<file path="src/rtl/mem_access_if.sv">
// rtl/mem_access_if.sv - data-memory request/acknowledge port of the MEM stage
interface mem_access_if #(
  parameter int ADDR_WIDTH = 32
);
  logic                  mem_req;
  logic                  mem_we;
  logic [ADDR_WIDTH-1:0] mem_addr;
  logic [3:0]            mem_byte_enable;
  logic [31:0]           mem_wdata;
  logic                  mem_ack;
  logic [31:0]           mem_rdata;

  modport master (
    output mem_req, mem_we, mem_addr, mem_byte_enable, mem_wdata,
    input  mem_ack, mem_rdata
  );

  modport slave (
    input  mem_req, mem_we, mem_addr, mem_byte_enable, mem_wdata,
    output mem_ack, mem_rdata
  );
endinterface

</file>
<file path="src/rtl/mem_access.sv">
// rtl/mem_access.sv - MEM pipeline stage: ALU pass-through, lane-steered loads/stores, misalignment trap
module mem_access #(
  parameter int ADDR_WIDTH     = 32,
  parameter int REG_ADDR_WIDTH = 5,
  parameter bit BIG_ENDIAN     = 1'b1
) (
  input  logic                      clock,
  input  logic                      reset,
  input  logic                      input_valid,
  output logic                      input_ready,
  output logic                      stall,
  input  logic                      input_write_enable,
  input  logic [REG_ADDR_WIDTH-1:0] input_write_addr,
  input  logic [31:0]               input_write_data,
  input  logic [3:0]                input_mem_op,
  input  logic [ADDR_WIDTH-1:0]     input_mem_addr,
  input  logic [31:0]               input_store_data,
  mem_access_if.master              mem,
  output logic                      output_valid,
  output logic                      write_enable,
  output logic [REG_ADDR_WIDTH-1:0] write_addr,
  output logic [31:0]               write_data,
  output logic                      exception_misaligned
);
  typedef enum logic {IDLE, WAIT} state_t;
  typedef enum logic [1:0] {SZ_BYTE, SZ_HALF, SZ_WORD} size_t;

  state_t state, state_next;

  logic        dec_load, dec_store, dec_signed, dec_is_mem, dec_misaligned;
  size_t       dec_size;
  logic [1:0]  dec_lane;
  logic [3:0]  dec_byte_enable;
  logic [31:0] dec_wdata;
  logic [1:0]  offset;

  size_t       size_q, size_next;
  logic        signed_q, signed_next;
  logic [1:0]  lane_q, lane_next;
  logic [31:0] load_shifted, load_value;

  logic                      req_next, we_next, ov_next, exc_next, wen_next;
  logic [ADDR_WIDTH-1:0]     maddr_next;
  logic [3:0]                be_next;
  logic [31:0]               mwdata_next, wdata_next;
  logic [REG_ADDR_WIDTH-1:0] waddr_next;

  assign offset      = input_mem_addr[1:0];
  assign input_ready = (state == IDLE);
  assign stall       = !input_ready;

  // dec_lane is the lowest lane touched; enables and load shift both derive from it
  always_comb begin
    dec_load   = 1'b0;
    dec_store  = 1'b0;
    dec_signed = 1'b0;
    dec_size   = SZ_WORD;
    case (input_mem_op)
      4'd1:    begin dec_load  = 1'b1; dec_signed = 1'b1; dec_size = SZ_BYTE; end
      4'd2:    begin dec_load  = 1'b1; dec_size = SZ_BYTE; end
      4'd3:    begin dec_load  = 1'b1; dec_signed = 1'b1; dec_size = SZ_HALF; end
      4'd4:    begin dec_load  = 1'b1; dec_size = SZ_HALF; end
      4'd5:    begin dec_load  = 1'b1; end
      4'd8:    begin dec_store = 1'b1; dec_size = SZ_BYTE; end
      4'd9:    begin dec_store = 1'b1; dec_size = SZ_HALF; end
      4'd10:   begin dec_store = 1'b1; end
      default: ;
    endcase
    dec_is_mem     = dec_load | dec_store;
    dec_misaligned = dec_is_mem &&
                     (((dec_size == SZ_HALF) && offset[0]) ||
                      ((dec_size == SZ_WORD) && (offset != 2'b00)));
    case (dec_size)
      SZ_BYTE: begin
        dec_lane        = BIG_ENDIAN ? ~offset : offset;
        dec_byte_enable = 4'b0001 << dec_lane;
        dec_wdata       = {4{input_store_data[7:0]}};
      end
      SZ_HALF: begin
        dec_lane        = {(BIG_ENDIAN ? ~offset[1] : offset[1]), 1'b0};
        dec_byte_enable = 4'b0011 << dec_lane;
        dec_wdata       = {2{input_store_data[15:0]}};
      end
      default: begin
        dec_lane        = 2'b00;
        dec_byte_enable = 4'b1111;
        dec_wdata       = input_store_data;
      end
    endcase
  end

  always_comb begin
    load_shifted = mem.mem_rdata >> {lane_q, 3'b000};
    case (size_q)
      SZ_BYTE: load_value = {{24{signed_q & load_shifted[7]}}, load_shifted[7:0]};
      SZ_HALF: load_value = {{16{signed_q & load_shifted[15]}}, load_shifted[15:0]};
      default: load_value = load_shifted;
    endcase
  end

  always_comb begin
    state_next  = state;
    req_next    = mem.mem_req;
    we_next     = mem.mem_we;
    maddr_next  = mem.mem_addr;
    be_next     = mem.mem_byte_enable;
    mwdata_next = mem.mem_wdata;
    ov_next     = 1'b0;
    exc_next    = 1'b0;
    wen_next    = write_enable;
    waddr_next  = write_addr;
    wdata_next  = write_data;
    size_next   = size_q;
    signed_next = signed_q;
    lane_next   = lane_q;
    case (state)
      IDLE: begin
        if (input_valid) begin
          waddr_next = input_write_addr;
          if (!dec_is_mem) begin
            ov_next    = 1'b1;
            wen_next   = input_write_enable;
            wdata_next = input_write_data;
          end else if (dec_misaligned) begin
            ov_next    = 1'b1;
            exc_next   = 1'b1;
            wen_next   = 1'b0;
            wdata_next = 32'd0;
          end else begin
            state_next  = WAIT;
            req_next    = 1'b1;
            we_next     = dec_store;
            maddr_next  = {input_mem_addr[ADDR_WIDTH-1:2], 2'b00};
            be_next     = dec_byte_enable;
            mwdata_next = dec_wdata;
            wen_next    = input_write_enable & dec_load;
            size_next   = dec_size;
            signed_next = dec_signed;
            lane_next   = dec_lane;
          end
        end
      end
      WAIT: begin
        if (mem.mem_ack) begin
          state_next = IDLE;
          req_next   = 1'b0;
          ov_next    = 1'b1;
          wdata_next = mem.mem_we ? 32'd0 : load_value;
        end
      end
      default: state_next = IDLE;
    endcase
  end

  always_ff @(posedge clock or negedge reset) begin
    if (!reset) begin
      state                <= IDLE;
      mem.mem_req          <= 1'b0;
      mem.mem_we           <= 1'b0;
      mem.mem_addr         <= '0;
      mem.mem_byte_enable  <= 4'd0;
      mem.mem_wdata        <= 32'd0;
      output_valid         <= 1'b0;
      exception_misaligned <= 1'b0;
      write_enable         <= 1'b0;
      write_addr           <= '0;
      write_data           <= 32'd0;
      size_q               <= SZ_WORD;
      signed_q             <= 1'b0;
      lane_q               <= 2'b00;
    end else begin
      state                <= state_next;
      mem.mem_req          <= req_next;
      mem.mem_we           <= we_next;
      mem.mem_addr         <= maddr_next;
      mem.mem_byte_enable  <= be_next;
      mem.mem_wdata        <= mwdata_next;
      output_valid         <= ov_next;
      exception_misaligned <= exc_next;
      write_enable         <= wen_next;
      write_addr           <= waddr_next;
      write_data           <= wdata_next;
      size_q               <= size_next;
      signed_q             <= signed_next;
      lane_q               <= lane_next;
    end
  end
endmodule

</file>
<file path="src/flat_wrapper.sv">
// flat-port wrapper written by rule: the top's interface ports become plain ports
module mem_access_flat 
#(
  parameter int ADDR_WIDTH     = 32,
  parameter int REG_ADDR_WIDTH = 5,
  parameter bit BIG_ENDIAN     = 1'b1
)
  (clock, reset, input_valid, input_ready, stall, input_write_enable, input_write_addr, input_write_data, input_mem_op, input_mem_addr, input_store_data, output_valid, write_enable, write_addr, write_data, exception_misaligned, mem_mem_req, mem_mem_we, mem_mem_addr, mem_mem_byte_enable, mem_mem_wdata, mem_mem_ack, mem_mem_rdata);
  mem_access_if #(.ADDR_WIDTH(ADDR_WIDTH)) mem_i ();
  input  logic clock;
  input  logic reset;
  input  logic input_valid;
  output logic input_ready;
  output logic stall;
  input  logic input_write_enable;
  input  logic [REG_ADDR_WIDTH-1:0] input_write_addr;
  input  logic [31:0] input_write_data;
  input  logic [3:0] input_mem_op;
  input  logic [ADDR_WIDTH-1:0] input_mem_addr;
  input  logic [31:0] input_store_data;
  output logic output_valid;
  output logic write_enable;
  output logic [REG_ADDR_WIDTH-1:0] write_addr;
  output logic [31:0] write_data;
  output logic exception_misaligned;
  output wire logic [$bits(mem_i.mem_req)-1:0] mem_mem_req;
  output wire logic [$bits(mem_i.mem_we)-1:0] mem_mem_we;
  output wire logic [$bits(mem_i.mem_addr)-1:0] mem_mem_addr;
  output wire logic [$bits(mem_i.mem_byte_enable)-1:0] mem_mem_byte_enable;
  output wire logic [$bits(mem_i.mem_wdata)-1:0] mem_mem_wdata;
  input wire logic [$bits(mem_i.mem_ack)-1:0] mem_mem_ack;
  input wire logic [$bits(mem_i.mem_rdata)-1:0] mem_mem_rdata;
  assign mem_mem_req = mem_i.mem_req;
  assign mem_mem_we = mem_i.mem_we;
  assign mem_mem_addr = mem_i.mem_addr;
  assign mem_mem_byte_enable = mem_i.mem_byte_enable;
  assign mem_mem_wdata = mem_i.mem_wdata;
  assign mem_i.mem_ack = mem_mem_ack;
  assign mem_i.mem_rdata = mem_mem_rdata;
  mem_access #(.ADDR_WIDTH(ADDR_WIDTH), .REG_ADDR_WIDTH(REG_ADDR_WIDTH), .BIG_ENDIAN(BIG_ENDIAN)) u_core (.clock(clock), .reset(reset), .input_valid(input_valid), .input_ready(input_ready), .stall(stall), .input_write_enable(input_write_enable), .input_write_addr(input_write_addr), .input_write_data(input_write_data), .input_mem_op(input_mem_op), .input_mem_addr(input_mem_addr), .input_store_data(input_store_data), .mem(mem_i), .output_valid(output_valid), .write_enable(write_enable), .write_addr(write_addr), .write_data(write_data), .exception_misaligned(exception_misaligned));
endmodule
</file>
<file path="config.mk">
export PLATFORM = ihp-sg13g2
export DESIGN_NAME = mem_access_flat
export DESIGN_NICKNAME = d
export VERILOG_FILES = /design/src/rtl/mem_access_if.sv /design/src/rtl/mem_access.sv /design/src/flat_wrapper.sv
export SDC_FILE = /design/constraint.sdc
export NUM_CORES = 1
export LEC_CHECK = 0
export BUFFER_PORTS_ARGS = -buffer_cell sg13g2_buf_2
export CAP_MARGIN = 20
export CORE_MARGIN = 35
export CORE_UTILIZATION = 56
export CTS_CLUSTER_SIZE = 5
export DETAILED_ROUTE_END_ITERATION = 8
export PLACE_DENSITY = 0.9
export RECOVER_POWER = 50
export SYNTH_ARGS = -nofsm -noshare
export SYNTH_HDL_FRONTEND = slang
export SYNTH_SLANG_ARGS = --single-unit
</file>
<file path="constraint.sdc">
create_clock -name clock -period 3.36 [get_ports clock]
set_clock_uncertainty 0.1 [all_clocks]
set_input_delay 0 -clock clock [delete_from_list [all_inputs] [get_ports clock]]
set_output_delay 0 -clock clock [all_outputs]
set_load 0.1 [all_outputs]
</file>
[Yosys cells after proc, flatten, opt, wreduce, memory -nomap -nowiden]
Cells that the tools add are included.
Word-level totals
  output and inout bits: 112
  ROM bits: 0
  bits in latches: 0
  memory bits (writable): 0
  memories kept: 0
  word-level logic and storage cells: 91
  input bits: 142
  flip-flop bits (word level): 114
Operators by class
  shift operators: 3
  mux-type cells: 34
  add/subtract/negate cells: 0
  magnitude comparators: 0
  bitwise gates (word level): 8
  reductions and logical operators: 16
  equality and inequality tests: 16
  divide/modulo/power cells: 0
  multiply operators: 0
Operators by type and width (number)
  $pmux W32 S2: 3
  $mux W32: 5
  $shr A32 B5 Y32: 1
  $mux W1: 20
  $eq A4 B4 Y1 const B: 3
  $reduce_or A3 Y1: 3
  $eq A4 B2 Y1 const B: 2
  $eq A4 B3 Y1 const B: 2
  $ne A2 B2 Y1 const B: 4
  $pmux W2 S2: 2
  $pmux W4 S2: 1
  $reduce_and A4 Y1: 2
  $pmux W1 S2: 3
  $reduce_or A5 Y1: 1
  $eq A2 B1 Y1 const B: 2
  $eq A4 B1 Y1 const B: 1
  $logic_not A2 Y1: 2
  $shl A1 B2 Y4 const A: 1
  $shl A2 B2 Y4 const A: 1
  $and A1 B1 Y1: 3
  $logic_and A1 B1 Y1: 3
  $ne A3 B3 Y1 const B: 1
  $not A1 Y1: 3
  $reduce_and A3 Y1: 1
  other kinds (7): 7

[Logic depth before layout (Yosys ltp)]
Gate-level depths: netlist (run 1).
  word-level depth: 11
  mapped depth: 8
  mapped depth without buffers: 5

[Least setup slack after synthesis (run 1)]
No wires, ideal clock.
  path kind: register -> register
  start: reg u_core.state
  end: reg u_core.write_data[16]
  arrival: 1.386 ns
  clock period less this slack: 1.609 ns
  library setup time: 0.124 ns
  path buffers: 2
  cell stages (with the launch flop): 8
  slack: 1.751 ns
  data required time: 3.136 ns
  cell sequence: dfrbpq_1 -> buf_8 -> inv_1 -> buf_1 -> nand2_1 -> o21ai_1 -> or2_1 -> mux2_1
On the way
  longest elaborated chain between the ends: 3
  elaborated cells on any way between the ends: 6
  classes of those cells: 3 x eq/ne; 1 x mux; 1 x bitwise; 1 x reduce/logical
RTL lines
  start: declaration: line mem_access.sv:28  | state_t state, state_next;
  start signal: assignment: line mem_access.sv:172  | state <= state_next;
  $not A1 Y1 (no source line) (*)
  via input_ready: line flat_wrapper.sv:13  | output logic input_ready;
  $ne A3 B3 Y1 (no source line) or $ne A2 B2 Y1 (tied branches)
  $reduce_and A3 Y1 (no source line)
  end signal: assignment: line mem_access.sv:182  | write_data <= wdata_next;
  end: declaration: line mem_access.sv:22  | output logic [31:0] write_data,
Mark *: on every way through the listed nets, which the timed path passes. The rest lies on a longest branch.
A chain may end at the register's enable or synchronous reset.

[Worst setup path after layout (run 1)]
  start: in input_mem_op[3]
  end: reg u_core.write_data[12]
On the way
  longest elaborated chain between the ends: 9
  elaborated cells on any way between the ends: 27
  classes of those cells: 11 x eq/ne; 6 x mux; 1 x bitwise; 9 x reduce/logical
RTL lines
  start: declaration: line flat_wrapper.sv:18  | input logic [3:0] input_mem_op;
  $eq A4 B1 Y1, or another cell as far along: line mem_access.sv:58  | case (input_mem_op)
  $reduce_or A3 Y1 (no source line)
  $pmux W2 S2: line mem_access.sv:58
  $eq A2 B1 Y1 or $eq A2 B2 Y1 (tied branches): line mem_access.sv:71, mem_access.sv:72
  $logic_and A1 B1 Y1, on equally long branches: line mem_access.sv:71, mem_access.sv:72
  $logic_or A1 B1 Y1: line mem_access.sv:71  | (((dec_size == SZ_HALF) && offset[0]) ||
  $logic_and A1 B1 Y1: line mem_access.sv:70  | dec_misaligned = dec_is_mem &&
  $ne A3 B3 Y1 (no source line)
  $reduce_and A3 Y1 (no source line)
Several ways; a longest one is shown, not always the timed one. The select of a mux whose other input is x is not followed.

==> flow_metrics.py, run 1 <==
metrics = {
    "outcome": {
        "outcome": "finished with violations",
        "violations": "max-fanout violations",
    },
    "routing": {
        "top_layer": "Metal5",
        "drt_iter0_markers": 700,
        "firstDrtPassIters": 5,
        "drt-wirelength-per-cell_um": 41.5,
        "wirelength_um": 42500,
        "final_antenna_net_count": 0,
        "metal3WireLength_um": 17300,
        "drc": 0,
        "vias": 6785,
        "wl_metal4_um": 3800,
        "via_per_inst": 6.64,
        "wl_metal2_um": 21300,
    },
    "synth": {
        "ys.warnings.count": 1,
        "synthSimpleGateAreaFrac": 0.125,
        "synth_ff_type": "dfrbpq_1",
        "synthMuxAreaShare": 0.226,
        "netlist_instances": 562,
        "synth-seq-cells": 114,
        "synth_top_area_cell": "dfrbpq_1",
        "netlist_top_cells_count": "mux2_1, dfrbpq_1, inv_1, o21ai_1, a21o_1",
        "synth_compound_area_frac": 0.0754,
        "yosysSeqAreaShare": 0.481,
        "synth.area.top_cells": "dfrbpq_1, mux2_1, buf_8",
        "synth_top_area_share": 0.481,
        "avgSynthCellArea_um2": 20.7,
        "synth_xor_area_frac": 0.00125,
        "synth_comb_area_leader": "multiplexers",
        "yosys.cell_types.count": 36,
        "yosysMostFrequentCell": "mux2_1",
        "synth_area_um2": 11600,
    },
    "clock_tree": {
        "clk_latency_ns": 0.37,
        "clock_sinks": 114,
        "clkTransAtPathRegs_ns": 0.02,
        "h-tree-depth": 5,
        "clk_path_buf_depth": 3,
        "numCtsBuffers": 49,
        "cts_root_buf": "buf_8",
        "cts_tree": "done",
    },
    "floorplan": {
        "initial_utilization": 0.579,
        "core_area_um2": 20100,
        "die_h_um": 214,
        "dieArea_um2": 45800,
        "tap_cells": 0,
        "die_w_um": 214,
        "top_level_ports": 254,
        "fp-row-count": 37,
    },
    "sta": {
        "rsz0062_at_grt": "no",
        "tightest_slew_ns": 0.737,
        "fin_setup_tns_ns": 0,
        "fmax_ghz": 0.419,
        "min_period_ns": 2.39,
        "relSlewSlack": 0.706,
        "drv_fanout": 1,
        "setup_violations": 0,
        "post-route-period-util": 0.711,
        "finalHoldViolations": 0,
        "slew_violations": 0,
    },
    "grt": {
        "grt_pass1_wl_um": 59100,
        "grt_pass1_vias": 6756,
        "antenna_found_initial": 0,
        "overflow": 0,
        "grt_use_total": 0.119,
        "grt_max_degree": 17,
    },
    "pwr": {
        "switching_share": 0.377,
        "clockPowerShare": 0.285,
        "intPower_mw": 4.42,
        "power.switching_mw": 2.68,
        "max-vdd-ir-drop_mv": 4.20,
        "p_per_area_nw_per_um2": 419,
        "p_leak_nw": 382,
        "seqPwrFrac": 0.360,
        "power_frac_comb": 0.355,
    },
    "cells_and_area": {
        "diodes": 0,
        "final_area_um2": 16900,
        "fin_nets": 1152,
        "areaGrowthSynthToFinish_pct": 45.9,
        "drive_gt1_frac": 0.205,
        "fill_cells": 655,
    },
    "placement": {
        "place_area_um2": 13500,
        "place_congestion": 0.623,
        "dp_hpwl_um": 27900,
        "io_buffers": 251,
    },
    "worst_setup_path": {
        "start_kind": "input pin",
        "cp.required_ns": 3.50,
        "cp_slowest_stage_delay_ns": 0.62,
        "endpoint_kind": "flop",
        "crit_fanout": 8,
        "worstPathCellList": "dlygate4sd3_1 -> buf_2 -> buf_1 -> nor2_2 -> a221oi_1 -> nor2_2 -> buf_1 -> buf_1 -> a21o_1 -> dlygate4sd3_1 -> mux2_1",
        "crit_path_frequent_cell": "buf_1",
        "crit_slowest_cell": "a221oi_1",
        "worstSetupPathType": "in -> reg",
        "cp.arrival_ns": 2.53,
    },
    "worst_hold_path": {
        "hp-class": "in -> reg",
    },
    "flow_run": {
        "maxCapViolCount": 0,
    },
}
[cell type report]
class                           count  area (µm²)  area share
Timing Repair Buffer              444        4640       0.274
Sequential cell                   114        5580       0.330
Clock buffer                       49        1500      0.0888
Tie cell                            2        14.5    0.000857
Inverter                           28         152     0.00900
Clock inverter                     14        76.2     0.00450
Multi-Input combinational cell    371        4960       0.293
[layout by cell type (no fill, tap or decap), types with 5 or more instances in the layout]
cell and instances:
a21o_1 22, a221oi_1 17, a22oi_1 7, and2_1 5
buf_1 172, buf_16 16, buf_2 144, buf_8 33
dfrbpq_1 114, dlygate4sd3_1 128, inv_1 42, mux2_1 137
nand2_1 21, nand2b_1 19, nand3_1 21, nand3b_1 18
nor2_1 16, nor2_2 5, nor2b_1 12, nor3_1 17
o21ai_1 24, or2_1 9
[flip-flops by register name, summed over array words and instances (netlist names), 2 cells and up]
register	count
u_core.lane_q	2
u_core.mem.mem_addr	30
u_core.mem.mem_byte_enable	4
u_core.mem.mem_wdata	32
u_core.size_q	2
u_core.write_addr	5
u_core.write_data	32
[final timing paths]
| path | end | start | slack [ns] | depth (start not counted) |
|---|---|---|---|---|
| min in group asynchronous | u_core.mem.mem_addr[9] | reset | 0.24 | 2 |
| max in group asynchronous | u_core.write_data[19] | reset | 1.88 | 6 |
| max reg2reg | u_core.write_data[12] | u_core.lane_q[1] | 1.00 | 9 |
| min | u_core.write_data[14] | mem_mem_rdata[22] | 0.02 | 5 |
| min reg2reg | u_core.mem.mem_addr[26] | u_core.mem.mem_addr[26] | 0.22 | 1 |
| max | u_core.write_data[12] | input_mem_op[3] | 0.97 | 11 |
[worst max-delay path: cells and delay by family]
| family | cells | cell delay [ns] |
|---|---|---|
| AND/OR/NAND/NOR | 2 | 0.22 |
| AO/OA/AOI/OAI | 2 | 0.77 |
| multiplexers | 1 | 0.12 |
| buffers and inverters | 6 | 1.39 |
[power by group through the flow]
stage	Clock, mW	Sequential (mW)	Combinational (mW)
3_5_place_dp	0	2.54	2.44
4_1_cts	1.99	2.54	2.57
5_1_grt	2.10	2.58	2.61
6_report	2.02	2.55	2.52
2_1_floorplan	0	3.85	0.587
3_3_place_gp	0	2.53	2.40
[through the flow]
stage	setup slack (ns)	power (mW)	std cells	utilization	hold WS [ns]
after detailed placement	1.39	4.98	831	0.671	0.0900
after CTS	1.12	7.10	1022	0.854	0.000642
after global routing	0.883	7.28	1022	0.844	0.0203
after global placement	1.48	4.93	831	0.671	0.0793
final	0.971	7.09	1022	0.844	0.0202
after floorplan	1.75	4.44	563	-	-0.00299
[logic make-up (layout without fill, tap and decap cells)]
kind of cell    Yosys count  in the layout
simple gates            153            153
mux                     142            142
flops                   114            114
buf+inv                  76            535
compound gates           75             75
other cells               1              2
xor+xnor                  1              1
[metal layers]
metal   up-vias  track usage
Metal2     3273        0.307
Metal4       13       0.0169
Metal1     2987            -
Metal3      512        0.169
Metal5        -            0
[repair_timing]
action	in CTS	in global routing
setup buffers	0	0
resized for setup	0	0
hold buffers	128	0
hold endpoints to repair	124	0
Note: power is estimated with default switching activity, not from simulation.
==> run 2: changes to the inputs <==
--- a/config.mk
+++ b/config.mk
@@ -5,13 +5,14 @@
 export SDC_FILE = /design/constraint.sdc
 export NUM_CORES = 1
 export LEC_CHECK = 0
+export ABC_AREA = 1
 export BUFFER_PORTS_ARGS = -buffer_cell sg13g2_buf_2
 export CAP_MARGIN = 20
 export CORE_MARGIN = 35
-export CORE_UTILIZATION = 56
+export CORE_UTILIZATION = 46
 export CTS_CLUSTER_SIZE = 5
 export DETAILED_ROUTE_END_ITERATION = 8
-export PLACE_DENSITY = 0.9
+export PLACE_DENSITY = 0.79
 export RECOVER_POWER = 50
 export SYNTH_ARGS = -nofsm -noshare
 export SYNTH_HDL_FRONTEND = slang
==> constraint.sdc (replaced) <==
create_clock -name clock -period 2.15 [get_ports clock]
set_clock_uncertainty 0.1 [all_clocks]
set_input_delay 0 -clock clock [delete_from_list [all_inputs] [get_ports clock]]
set_output_delay 0 -clock clock [all_outputs]
set_load 0.1 [all_outputs]
==> run 2 against run 1 <==
  * The run still ends with max-fanout violations unresolved
  * Critical path depth up 3
  * Sequential power up 56%
  * Synthesized area fell by 1.8%
  * Synthesized cell count rose by 38%
  * Die area grew 13%
  * Sequential share of layout area shrank 0.78 points
  * Clock power up 54%
  * First-iteration DRC count up 2.6%
  * Routed wire length is 0.66% higher
  * Combinational power rose by 59%
  * Cell area rose by 2.4%
  * Highest routed layer unchanged
==> flow_metrics.py, run 2 <==
metrics = {
    "pwr": {
        "max-vdd-ir-drop_mv": 11.7,
        "finalPower_mw": 11.1,
        "p_per_area_nw_per_um2": 639,
        "p_leak_nw": 570,
    },
    "floorplan": {
        "die_h_um": 227,
        "fp-row-count": 40,
        "dieArea_um2": 51700,
        "die_w_um": 227,
        "core_area_um2": 23700,
        "initial_utilization": 0.481,
        "tap_cells": 0,
        "top_level_ports": 254,
    },
    "cells_and_area": {
        "diodes": 0,
        "fin_util": 0.731,
        "areaGrowthSynthToFinish_pct": 52.1,
        "fin_nets": 1407,
        "drive_gt1_frac": 0.194,
        "final_common_cell": "nand2_1",
        "layout_common_cells": "nand2_1, buf_1, buf_2",
        "fill_cells": 1027,
        "final_area_um2": 17400,
        "layout.cells.non_filler": 1277,
        "top_regs": "u_core.mem.mem_wdata x32, u_core.write_data x32, u_core.mem.mem_addr x30",
    },
    "worst_hold_path": {
        "hp-class": "in -> reg",
        "holdPathStages": 7,
    },
    "grt": {
        "antenna_found_initial": 0,
        "overflow": 0,
        "grt_pass1_wl_um": 60300,
        "grt_pass1_vias": 7540,
        "grt_max_degree": 17,
        "grt_use_total": 0.106,
    },
    "worst_setup_path": {
        "endpoint_kind": "flop",
        "worstRegToRegCells": 10,
        "cp.required_ns": 2.30,
        "cp.arrival_ns": 2.19,
        "start_kind": "input pin",
        "worstSetupPathType": "in -> reg",
        "crit_fanout": 7,
    },
    "sta": {
        "slew_violations": 0,
        "min_period_ns": 2.04,
        "finalHoldViolations": 0,
        "relSlewSlack": 0.808,
        "fin_setup_tns_ns": 0,
        "rsz0062_at_grt": "no",
        "timing.final.ws_setup_ns": 0.108,
        "post-route-period-util": 0.950,
        "setup_violations": 0,
        "fmax_ghz": 0.490,
        "holdWs_ns": 0.0173,
        "drv_fanout": 1,
        "tightest_slew_ns": 0.482,
    },
    "synth": {
        "synth_ff_type": "dfrbpq_1",
        "synth-seq-cells": 114,
        "yosysSeqAreaShare": 0.490,
        "netlist_top_cells_count": "nand2_1, dfrbpq_1, o21ai_1, a21oi_1, inv_1",
        "netlist_instances": 776,
        "yosys.cell_types.count": 24,
        "avgSynthCellArea_um2": 14.7,
        "yosysMostFrequentCell": "nand2_1",
        "synth.area.top_cells": "dfrbpq_1, nand2_1, o21ai_1",
        "ys.warnings.count": 1,
        "synth_area_um2": 11400,
        "synth_top_area_share": 0.490,
        "synth_top_area_cell": "dfrbpq_1",
    },
    "placement": {
        "io_buffers": 251,
        "dp_hpwl_um": 28400,
        "place_area_um2": 13500,
        "post-place-ws_ns": 0.506,
        "place_congestion": 0.598,
        "placed_cells": 1066,
    },
    "routing": {
        "drt-wirelength-per-cell_um": 33.5,
        "vias": 7740,
        "drt_iter0_markers": 718,
        "firstDrtPassIters": 5,
        "drc": 0,
        "via_per_inst": 6.06,
        "final_antenna_net_count": 0,
        "wirelength_um": 42700,
    },
    "clock_tree": {
        "clkTransAtPathRegs_ns": 0.02,
        "numCtsBuffers": 49,
        "clock_sinks": 114,
        "clk_latency_ns": 0.37,
        "cts_tree": "done",
        "h-tree-depth": 5,
        "clk_path_buf_depth": 3,
        "cts_root_buf": "buf_8",
    },
    "outcome": {
        "outcome": "finished with violations",
        "violations": "max-fanout violations",
    },
    "flow_run": {
        "maxCapViolCount": 0,
    },
}
[run 2: area by class of cell]
class | count | area (µm²) | area share
clock inverters | 14 | 76.2 | 0.00439
multi-input cells | 538 | 4590 | 0.265
inverters | 71 | 403 | 0.0232
tie cells | 2 | 14.5 | 0.000837
clock buffers | 49 | 1500 | 0.0867
flip-flops and latches | 114 | 5580 | 0.322
repair buffers | 489 | 5180 | 0.298
[run 2: logic make-up after synthesis]
| kind of cell | count (synthesis) | share of synthesized area |
|---|---|---|
| compound gates | 179 | 0.147 |
| buf+inv | 123 | 0.108 |
| flops | 114 | 0.490 |
| mux | 5 | 0.00795 |
| other cells | 1 | 0.000636 |
| simple gates | 354 | 0.247 |
[run 2: what timing repair did]
item	4_1_cts	5_1_grt
endpoints found under the setup margin	0	3
setup buffers	0	1
gates resized for setup	0	1
hold buffers	146	1
hold endpoints to repair	122	1
[run 2: worst max-delay path, cell delays in order]
cell and delay [ns]:
dlygate4sd3_1 0.38, buf_2 0.10, nor2_2 0.10, nand2_2 0.09, nor2_2 0.07, nor2b_2 0.08, nand3_1 0.07, nand3_1 0.11
nor2_2 0.14, buf_2 0.15, nand2_1 0.06, dlygate4sd3_1 0.39, o21ai_1 0.05, dlygate4sd3_1 0.39
[run 2: path summary, 6_finish.rpt]
path	from	end	slack [ns]
min in group asynchronous	reset	u_core.mem.mem_wdata[26]	0.24
hold reg to reg	u_core.mem.mem_byte_enable[2]	u_core.mem.mem_byte_enable[2]	0.19
hold / removal	mem_mem_rdata[30]	u_core.write_data[30]	0.02
setup / recovery	input_mem_op[3]	u_core.mem.mem_addr[11]	0.11
max in group asynchronous	reset	u_core.write_data[2]	0.90
setup reg to reg	u_core.state	u_core.write_data[5]	0.22
[run 2: metal layers]
layer	wire (µm)	GRT usage
Metal5	88	0
Metal4	3070	0.00498
Metal3	18400	0.162
Metal2	21100	0.266
[run 2: where the power goes]
group          internal, mW  switching (mW)  total, mW
registers              3.72           0.259       3.98
clock network          2.22           0.890       3.11
logic                 0.857            3.15       4.01
total                  6.80            4.30       11.1
==> run 3: changes to the inputs <==
--- a/config.mk
+++ b/config.mk
@@ -8,7 +8,7 @@
 export ABC_AREA = 1
 export BUFFER_PORTS_ARGS = -buffer_cell sg13g2_buf_2
 export CAP_MARGIN = 20
-export CORE_MARGIN = 35
+export CORE_MARGIN = 24
 export CORE_UTILIZATION = 46
 export CTS_CLUSTER_SIZE = 5
 export DETAILED_ROUTE_END_ITERATION = 8
==> run 3 against run 2 <==
  * Routed wire length down 13%
  * Largest power group is now registers
  * Global-route usage up 0.99 points
  * The run still ends with max-fanout violations unresolved
  * Worst hold slack worse by 0.00078 ns
==> flow_metrics.py, run 3 (same netlist as run 2, synthesis figures left out) <==
metrics = {
    "cells_and_area": {
        "drive_gt1_frac": 0.198,
        "fill_cells": 1079,
        "top_regs": "u_core.mem.mem_wdata x32, u_core.write_data x32, u_core.mem.mem_addr x30",
        "areaGrowthSynthToFinish_pct": 51.7,
        "final_area_um2": 17300,
        "layout_common_cells": "nand2_1, buf_1, buf_2",
        "fin_nets": 1406,
        "final_common_cell": "nand2_1",
        "diodes": 0,
    },
    "placement": {
        "dp_hpwl_um": 25100,
        "place_congestion": 0.617,
        "io_buffers": 251,
        "place_area_um2": 13500,
    },
    "clock_tree": {
        "h-tree-depth": 5,
        "clock_sinks": 114,
        "cts_tree": "done",
        "numCtsBuffers": 49,
        "clk_path_buf_depth": 3,
        "clk_latency_ns": 0.36,
        "cts_root_buf": "buf_8",
        "clkTransAtPathRegs_ns": 0.02,
    },
    "outcome": {
        "outcome": "finished with violations",
        "violations": "max-fanout violations",
    },
    "pwr": {
        "finalPower_mw": 11.0,
        "clockPowerShare": 0.282,
        "switching_share": 0.383,
        "power.switching_mw": 4.21,
        "intPower_mw": 6.79,
        "p_per_area_nw_per_um2": 636,
        "p_leak_nw": 615,
        "seqPwrFrac": 0.360,
        "max-vdd-ir-drop_mv": 12.7,
        "power_frac_comb": 0.358,
    },
    "sta": {
        "slew_violations": 0,
        "min_period_ns": 2.14,
        "setup_violations": 0,
        "drv_fanout": 1,
        "relSlewSlack": 0.810,
        "holdWs_ns": 0.0165,
        "tightest_slew_ns": 0.477,
        "fmax_ghz": 0.467,
        "finalHoldViolations": 0,
        "post-route-period-util": 0.996,
    },
    "floorplan": {
        "tap_cells": 0,
        "fp-row-count": 41,
        "core_area_um2": 24400,
        "initial_utilization": 0.468,
        "die_w_um": 205,
        "dieArea_um2": 42200,
        "top_level_ports": 254,
        "die_h_um": 205,
    },
    "routing": {
        "firstDrtPassIters": 4,
        "final_antenna_net_count": 0,
        "via_per_inst": 5.68,
        "wirelength_um": 37300,
        "drc": 0,
        "drt-wirelength-per-cell_um": 29.2,
        "drt_iter0_markers": 519,
        "vias": 7248,
    },
    "worst_setup_path": {
        "start_kind": "input pin",
        "worstPathCellList": "dlygate4sd3_1 -> buf_2 -> nor2_2 -> dlygate4sd3_1 -> inv_2 -> nor2_2 -> inv_2 -> nand3_1 -> buf_1 -> nand3_1 -> nor2_2 -> buf_2 -> buf_1 -> buf_2 -> nand2_1 -> o21ai_1",
        "path_buf_inv": 9,
        "cp.required_ns": 2.27,
        "cp_top_family": "buffers and inverters",
        "cp.arrival_ns": 2.26,
        "crit_fanout": 8,
        "endpoint_kind": "flop",
        "crit_slowest_cell": "dlygate4sd3_1",
        "cp_slowest_stage_delay_ns": 0.40,
        "worstSetupPathType": "in -> reg",
    },
    "worst_hold_path": {
        "hp-class": "in -> reg",
    },
    "flow_run": {
        "maxCapViolCount": 0,
    },
    "grt": {
        "grt_pass1_vias": 7324,
        "grt_use_total": 0.115,
        "overflow": 0,
        "antenna_found_initial": 0,
        "grt_max_degree": 17,
        "grt_pass1_wl_um": 54200,
    },
}
run 3: cell type report:
| cell class | instances | area, µm² | area share |
|---|---|---|---|
| clock buffers | 49 | 1500 | 0.0869 |
| flip-flops and latches | 114 | 5580 | 0.323 |
| inverters | 71 | 403 | 0.0233 |
| multi-input cells | 538 | 4600 | 0.266 |
| clock inverters | 14 | 76.2 | 0.00440 |
| repair buffers | 488 | 5130 | 0.296 |
| tie cells | 2 | 14.5 | 0.000839 |
run 3: through the flow:
stage / utilization / setup slack [ns] / setup TNS (ns) / cells
2_1_floorplan: - / 0.203 / 0 / 777
3_3_place_gp: 0.554 / 0.549 / 0 / 1066
3_5_place_dp: 0.554 / 0.430 / 0 / 1066
4_1_cts: 0.714 / 0.0128 / 0 / 1271
5_1_grt: 0.709 / -0.0495 / -0.113 / 1276
6_report: 0.709 / 0.00881 / 0 / 1276
run 3: power by group through the flow:
| stage | Combinational [mW] | Clock, mW | Sequential [mW] |
|---|---|---|---|
| 2_1_floorplan | 0.854 | 0 | 6.01 |
| 3_3_place_gp | 3.74 | 0 | 3.95 |
| 3_5_place_dp | 3.77 | 0 | 3.95 |
| 4_1_cts | 3.98 | 3.10 | 3.94 |
| 5_1_grt | 4.12 | 3.23 | 4.01 |
| 6_report | 3.94 | 3.10 | 3.96 |
run 3: path summary, 6_finish.rpt:
| check | start | endpoint | cells past startpoint | slack, ns |
|---|---|---|---|---|
| max in group asynchronous | reset | u_core.mem.mem_wdata[7] | 5 | 0.99 |
| worst max register to register | u_core.state | u_core.write_data[3] | 10 | 0.26 |
| worst min-delay path | mem_mem_rdata[23] | u_core.write_data[23] | 7 | 0.02 |
| worst max-delay path | input_mem_op[2] | u_core.mem.mem_addr[25] | 16 | 0.009 |
| worst min register to register | u_core.mem.mem_byte_enable[0] | u_core.mem.mem_byte_enable[0] | 2 | 0.19 |
| min in group asynchronous | reset | u_core.mem.mem_addr[18] | 2 | 0.17 |
run 3: per-layer routing:
| metal | vias to the layer above | track usage | routed length, µm |
|---|---|---|---|
| Metal5 | - | 0 | 0 |
| Metal3 | 304 | 0.180 | 16300 |
| Metal4 | 0 | 0.00409 | 2050 |
| Metal1 | 3576 | - | - |
| Metal2 | 3368 | 0.290 | 19000 |
run 3: repair_timing:
item / 4_1_cts / 5_1_grt
hold buffers: 142 / 0
endpoints found under the hold margin: 124 / 0
gates resized for setup: 0 / 7
endpoints found under the setup margin: 0 / 37
setup buffers: 0 / 5
run 3: worst reg2reg max path: cells and delay by family, from the launching register on:
kind,cells,stage delay (ns)
AO/OA/AOI/OAI,2,0.18
flip-flops,1,0.22
AND/OR/NAND/NOR,4,0.43
buffers and inverters,4,0.84
